--- src/rtl/ks_pkg.sv ---
// Shared helpers for the pipelined Kogge-Stone adder.
//   ks_levels(width)     : number of prefix levels (clog2 of the width)
//   ks_dist(level)       : combine distance of prefix level 1..LEVELS
//   ks_out_stage(levels) : index of the result stage in the valid pipe
package ks_pkg;

    function automatic int ks_levels(input int width);
        return (width <= 1) ? 1 : $clog2(width);
    endfunction

    function automatic int ks_dist(input int level);
        return 1 << (level - 1);
    endfunction

    function automatic int ks_out_stage(input int levels);
        return levels + 1;
    endfunction

endpackage

--- src/rtl/ks_prefix_level.sv ---
// One registered Kogge-Stone prefix level.
// Works on the carry-extended vectors (bit 0 holds the carry-in as G[-1]),
// so g/p are WIDTH+1 bits wide.
// Ports:
//   clk, rst_n      clock, async active-low reset
//   en              global pipe enable; when low every register holds
//   src_vld/vld     stage valid bit in / registered out
//   src_g, src_p    group generate/propagate from the previous level
//   src_po, po      original (level-0) propagate, carried for the sum stage
//   g, p            combined group generate/propagate, registered
module ks_prefix_level #(
    parameter int WIDTH = 16,
    parameter int DIST  = 1
) (
    input  logic             clk,
    input  logic             rst_n,
    input  logic             en,
    input  logic             src_vld,
    input  logic [WIDTH:0]   src_g,
    input  logic [WIDTH:0]   src_p,
    input  logic [WIDTH-1:0] src_po,
    output logic             vld,
    output logic [WIDTH:0]   g,
    output logic [WIDTH:0]   p,
    output logic [WIDTH-1:0] po
);

    logic [WIDTH:0] g_nxt;
    logic [WIDTH:0] p_nxt;

    // Bits below DIST already span down to the carry-in; they pass through.
    always_comb begin
        g_nxt = src_g;
        p_nxt = src_p;
        for (int i = DIST; i <= WIDTH; i++) begin
            g_nxt[i] = src_g[i] | (src_p[i] & src_g[i-DIST]);
            p_nxt[i] = src_p[i] & src_p[i-DIST];
        end
    end

    always_ff @(posedge clk or negedge rst_n) begin
        if (!rst_n) begin
            vld <= 1'b0;
            g   <= '0;
            p   <= '0;
            po  <= '0;
        end else if (en) begin
            vld <= src_vld;
            g   <= g_nxt;
            p   <= p_nxt;
            po  <= src_po;
        end
    end

endmodule

--- src/rtl/ks_adder_pipe.sv ---
// Pipelined Kogge-Stone adder/subtractor, one operation per clock.
// Stages: S0 (operand capture, P/G generate), LEVELS prefix levels, S_out.
// The whole pipe advances together on en = !out_valid | out_ready; a stall
// freezes every stage, bubbles included.
// Ports:
//   clk, rst_n                  clock, async active-low reset
//   in_valid/in_ready           operand handshake (in_ready = en)
//   in_a, in_b, in_cin, in_sub  operands; in_sub=1 gives A-B, cin ignored
//   out_valid/out_ready         result handshake
//   out_sum, out_cout, out_ovf  result, carry (1 = no borrow on subtract),
//                               signed overflow
module ks_adder_pipe
    import ks_pkg::*;
#(
    parameter int WIDTH = 16
) (
    input  logic             clk,
    input  logic             rst_n,
    input  logic             in_valid,
    output logic             in_ready,
    input  logic [WIDTH-1:0] in_a,
    input  logic [WIDTH-1:0] in_b,
    input  logic             in_cin,
    input  logic             in_sub,
    output logic             out_valid,
    input  logic             out_ready,
    output logic [WIDTH-1:0] out_sum,
    output logic             out_cout,
    output logic             out_ovf
);

    localparam int LEVELS    = ks_levels(WIDTH);
    localparam int OUT_STAGE = ks_out_stage(LEVELS);

    logic                        en;
    logic [OUT_STAGE:0]          vld_pipe;
    logic [LEVELS:0][WIDTH:0]    g_pipe;
    logic [LEVELS:0][WIDTH:0]    p_pipe;
    logic [LEVELS:0][WIDTH-1:0]  po_pipe;

    logic [WIDTH-1:0] b_eff;
    logic             c0;

    assign en       = !out_valid || out_ready;
    assign in_ready = en;

    assign b_eff = in_sub ? ~in_b : in_b;
    assign c0    = in_sub | in_cin;

    // S0: generate P/G; the carry-in sits at extended bit 0 as G[-1] (P=0).
    logic             s0_vld;
    logic [WIDTH:0]   s0_g;
    logic [WIDTH:0]   s0_p;
    logic [WIDTH-1:0] s0_po;

    always_ff @(posedge clk or negedge rst_n) begin
        if (!rst_n) begin
            s0_vld <= 1'b0;
            s0_g   <= '0;
            s0_p   <= '0;
            s0_po  <= '0;
        end else if (en) begin
            s0_vld <= in_valid;
            s0_g   <= {in_a & b_eff, c0};
            s0_p   <= {in_a ^ b_eff, 1'b0};
            s0_po  <= in_a ^ b_eff;
        end
    end

    assign vld_pipe[0] = s0_vld;
    assign g_pipe[0]   = s0_g;
    assign p_pipe[0]   = s0_p;
    assign po_pipe[0]  = s0_po;

    for (genvar k = 1; k <= LEVELS; k++) begin : g_lvl
        ks_prefix_level #(
            .WIDTH (WIDTH),
            .DIST  (ks_dist(k))
        ) u_lvl (
            .clk     (clk),
            .rst_n   (rst_n),
            .en      (en),
            .src_vld (vld_pipe[k-1]),
            .src_g   (g_pipe[k-1]),
            .src_p   (p_pipe[k-1]),
            .src_po  (po_pipe[k-1]),
            .vld     (vld_pipe[k]),
            .g       (g_pipe[k]),
            .p       (p_pipe[k]),
            .po      (po_pipe[k])
        );
    end

    assign vld_pipe[OUT_STAGE] = out_valid;

    // Extended bit i holds the carry into operand bit i. The top bit only
    // spans down to bit 1 when WIDTH is a power of two, so the carry-in
    // (extended bit 0, never modified) gets one last combine for cout.
    logic [WIDTH:0] gf;
    logic [WIDTH:0] pf;
    logic           cout_nxt;
    logic           pf_unused;

    assign gf        = g_pipe[LEVELS];
    assign pf        = p_pipe[LEVELS];
    assign cout_nxt  = gf[WIDTH] | (pf[WIDTH] & gf[0]);
    assign pf_unused = ^pf[WIDTH-1:0];

    always_ff @(posedge clk or negedge rst_n) begin
        if (!rst_n) begin
            out_valid <= 1'b0;
            out_sum   <= '0;
            out_cout  <= 1'b0;
            out_ovf   <= 1'b0;
        end else if (en) begin
            out_valid <= vld_pipe[LEVELS];
            out_sum   <= po_pipe[LEVELS] ^ gf[WIDTH-1:0];
            out_cout  <= cout_nxt;
            out_ovf   <= gf[WIDTH-1] ^ cout_nxt;
        end
    end

endmodule

--- config.mk ---
export PLATFORM = asap7
export DESIGN_NAME = ks_adder_pipe
export DESIGN_NICKNAME = d
export VERILOG_FILES = /design/src/rtl/ks_pkg.sv /design/src/rtl/ks_prefix_level.sv /design/src/rtl/ks_adder_pipe.sv
export SDC_FILE = /design/constraint.sdc
export NUM_CORES = 1
export LEC_CHECK = 0
export ABC_AREA = 1
export BUFFER_PORTS_ARGS = -buffer_cell BUFx2_ASAP7_75t_R
export CORE_MARGIN = 1
export CORE_UTILIZATION = 50
export CORNER = TC
export DETAILED_ROUTE_END_ITERATION = 12
export PLACE_DENSITY = 0.69
export SLEW_MARGIN = 25
export SYNTH_ARGS = -nofsm -noshare
export SYNTH_HDL_FRONTEND = slang
export SYNTH_SLANG_ARGS = --single-unit
export TNS_END_PERCENT = 30
--- constraint.sdc ---
# times in ps, capacitances in fF
create_clock -name clk -period 530 [get_ports clk]
set_clock_uncertainty 5 [all_clocks]
set_input_delay 106 -clock clk [delete_from_list [all_inputs] [get_ports clk]]
set_output_delay 106 -clock clk [all_outputs]
set_load 1 [all_outputs]
==> insert_results.sql <==
INSERT INTO impl_metrics (metric_group, metric, value, unit) VALUES
('status', 'outcome', 'finished clean', ''),
('sta', 'fmax', '1990', 'MHz'),
('clock_network', 'numCtsBuffers', '27', ''),
('worst_setup_path', 'critical_path.max_stage_delay', '85', 'ps'),
('power', 'power.total', '2130', 'uW'),
('clock_network', 'cts.hold.buffers_added', '0', ''),
('placement', 'io_buffers', '57', ''),
('floorplanning', 'initial_utilization', '50.8', '%'),
('floorplanning', 'core_region_area', '300', 'um^2'),
('layout', 'layout-drive-gt1-share', '16.8', '%'),
('floorplanning', 'fp.dieW', '19.5', 'um'),
('sta', 'setup-tns-final', '0', 'ps'),
('sta', 'timing.final.setup_violations', '0', ''),
('run', 'maxCapViolations', '0', ''),
('sta', 'min_period', '503', 'ps'),
('worst_setup_path', 'cpMaxStageDelayCell', 'DFFASRHQNx1', ''),
('routing', 'avgRoutedWirePerCell', '1.84', 'um'),
('placement', 'final_weighted_congestion_in_routability_driven_placement', '0.541', ''),
('yosys', 'synth.distinct_cells', '18', ''),
('floorplanning', 'io_pins', '58', ''),
('power', 'p_per_area', '12300', 'nW/um^2'),
('yosys', 'ys_ff_latch', '227', ''),
('worst_setup_path', 'critPathRequiredTime', '419', 'ps'),
('routing', 'vias', '8822', ''),
('routing', 'drt_drc_violations_left', '0', ''),
('power', 'p_leak', '0.102', 'uW'),
('layout', 'mostFrequentLayoutCells', '227 x DFFASRHQNx1, 227 x TIEHIx1, 174 x AO21x1, 149 x OAI21x1, 98 x NOR2x1', ''),
('grt', 'globalRoute.totalOverflow', '0', ''),
('placement', 'dp_worst_setup_slack', '107', 'ps'),
('clock_network', 'cts.htree.levels', '1', ''),
('worst_setup_path', 'crit_type', 'reg2out', ''),
('worst_setup_path', 'timing.critical_path.from_type', 'register', ''),
('routing', 'drtAntennaViolNets', '0', ''),
('worst_hold_path', 'min_path_type', 'in2async', ''),
('routing', 'drt_first_iter_violations', '324', ''),
('worst_setup_path', 'cp_top_family', 'buffers and inverters', ''),
('clock_network', 'cts_max_path_buffers', '3', ''),
('yosys', 'synthesis.area', '153', 'um^2'),
('clock_network', 'postCtsSetupBuffers', '0', ''),
('sta', 'maxSlewHeadroom', '44.8', '%'),
('layout', 'stdcell_area', '173', 'um^2'),
('placement', 'dpl_cell_area', '166', 'um^2'),
('layout', 'finalNetCount', '1247', ''),
('sta', 'hold_violations', '0', ''),
('power', 'maximum_ir_drop_on_the_vdd_rail', '2.76', 'mV'),
('worst_setup_path', 'critPathArrivalTime', '392', 'ps'),
('sta', 'tightestPinTransition', '177', 'ps'),
('clock_network', 'tritoncts', 'built', ''),
('clock_network', 'cts.reportedPaths.clkPinSlew', '15', 'ps'),
('worst_setup_path', 'crit_fanout', '90', ''),
('clock_network', 'clkSinkCount', '227', ''),
('yosys', 'synth-seq-area-share', '56.4', '%'),
('yosys', 'ys_warn_count', '1', ''),
('floorplanning', 'floorplan.die.height', '19.5', 'um'),
('sta', 'rsz_0062_raised_after_global_routing', 'false', ''),
('sta', 'setup_ws', '26.8', 'ps'),
('routing', 'drt-total-wl', '2490', 'um'),
('yosys', 'synth_cells', '939', ''),
('sta', 'final.hold.worst_slack', '15.4', 'ps'),
('worst_setup_path', 'cp.buffers_inverters', '2', ''),
('floorplanning', 'floorplan.die_area', '379', 'um^2'),
('grt', 'grt_start_max_net_pins', '105', ''),
('placement', 'hpwlAfterDp', '1670', 'um'),
('floorplanning', 'row_count', '64', ''),
('routing', 'dr.pass1.iters', '3', ''),
('grt', 'global_route.usage.total', '8.12', '%'),
('worst_setup_path', 'crit_path_end_kind', 'output port', ''),
('worst_setup_path', 'crit_path_cell_trace', 'NOR2x2, INVx8, BUFx2', ''),
('clock_network', 'worst_skew_pair.late_latency', '96', 'ps'),
('grt', 'vias_in_the_first_global_route', '8042', ''),
('clock_network', 'clock_tree.root_cell', 'BUFx4', ''),
('yosys', 'synthesis.area_per_instance', '0.162', 'um^2'),
('grt', 'grt_first_pass_wirelength', '4130', 'um'),
('sta', 'timing.final.max_slew_violations', '0', ''),
('layout', 'area_growth_syn_to_layout', '13.2', '%'),
('clock_network', 'post_cts_resize_count', '0', ''),
('layout', 'antenna_diode_count', '0', ''),
('sta', 'timing.final.crit_share', '94.9', '%'),
('routing', 'vias_per_cell', '6.54', '');
==> registers in the layout, summed over array words and instances, names as in the netlist <==
| name | flops |
|---|---|
| out_ovf | 1 |
| g_lvl.u_lvl.vld | 4 |
| g_lvl.u_lvl.p | 38 |
| s0_g | 17 |
| out_valid | 1 |
| out_cout | 1 |
| s0_po | 16 |
| out_sum | 16 |
| s0_vld | 1 |
| g_lvl.u_lvl.g | 68 |
| g_lvl.u_lvl.po | 64 |
==> where the power goes <==
group | leakage, uW | switching (uW) | internal (uW)
Clock | 0.00861 | 168 | 228
Combinational | 0.0545 | 367 | 352
Sequential | 0.0386 | 210 | 808
==> metal layers <==
layer  routed length, um  vias to the layer above  share of wire [%]  track usage [%]
M2                   999                     4996                 40             21.1
M6                     0                        0                  0                0
M3                  1230                      418                 49             15.6
M7                     0                        -                  0                0
M4                   197                       59                7.9             1.53
M1                     -                     3349                  -                -
M5                    62                        0                2.5             1.73
==> cell usage after synthesis <==
cell type / n / area share (%)
AND2x2: 64 / 3.7
AO21x1: 174 / 10
BUFx12f: 9 / 1.5
BUFx2: 28 / 1.3
BUFx3: 12 / 0.69
BUFx4f: 1 / 0.076
BUFx6f: 1 / 0.096
DFFASRHQNx1: 227 / 56
INVx1: 85 / 2.4
INVx2: 1 / 0.038
NAND2x1: 32 / 1.8
NOR2x1: 98 / 5.6
NOR2x2: 1 / 0.096
OAI21x1: 149 / 11
OR3x1: 24 / 1.4
TIEHIx1: 1 / 0.029
XNOR2x2: 16 / 1.7
XOR2x2: 16 / 1.7
==> cell families after synthesis <==
family	count (synthesis)	share of synthesized area, %
AND/OR/NAND/NOR	219	12.6
other	1	0.0287
flip-flops	227	56.4
AO/OA/AOI/OAI	323	21.4
XOR/XNOR	32	3.36
buffers and inverters	137	6.22
==> final cells by class <==
cell class	count	area [um^2]
clock buffers	41	6.43
repair buffers	66	5.77
inverters	86	3.86
multi-input cells	574	56.9
tie cells	227	9.93
well taps	128	3.73
flip-flops and latches	227	86.1
fillers	1528	128
==> per-stage QoR <==
stage	std cells	util, %
finish	1349	57.5
global route	1349	57.5
CTS	1348	57.3
detailed placement	1307	55.2
global placement	1307	55.2
floorplan	1165	-
==> final timing paths <==
check / from / end / slack (ps) / cells past startpoint
max in group asynchronous: rst_n / out_sum[14] / 353 / 2
min in group clk: in_valid / s0_vld / 27 / 2
setup reg to reg: out_valid / s0_po[11] / 95 / 5
setup / recovery: out_valid / in_ready / 27 / 3
hold reg to reg: g_lvl[3].u_lvl.po[6] / g_lvl[3].u_lvl.po[6] / 51 / 1
hold / removal: rst_n / s0_po[11] / 15 / 1
==> worst reg2reg max path, delay by kind of cell (launching register included) <==
family | cells | stage delay [ps]
AO/OA/AOI/OAI | 2 | 89
buffers and inverters | 2 | 168
flip-flops | 1 | 85
AND/OR/NAND/NOR | 1 | 68
Power figures use the tool's default switching activity.
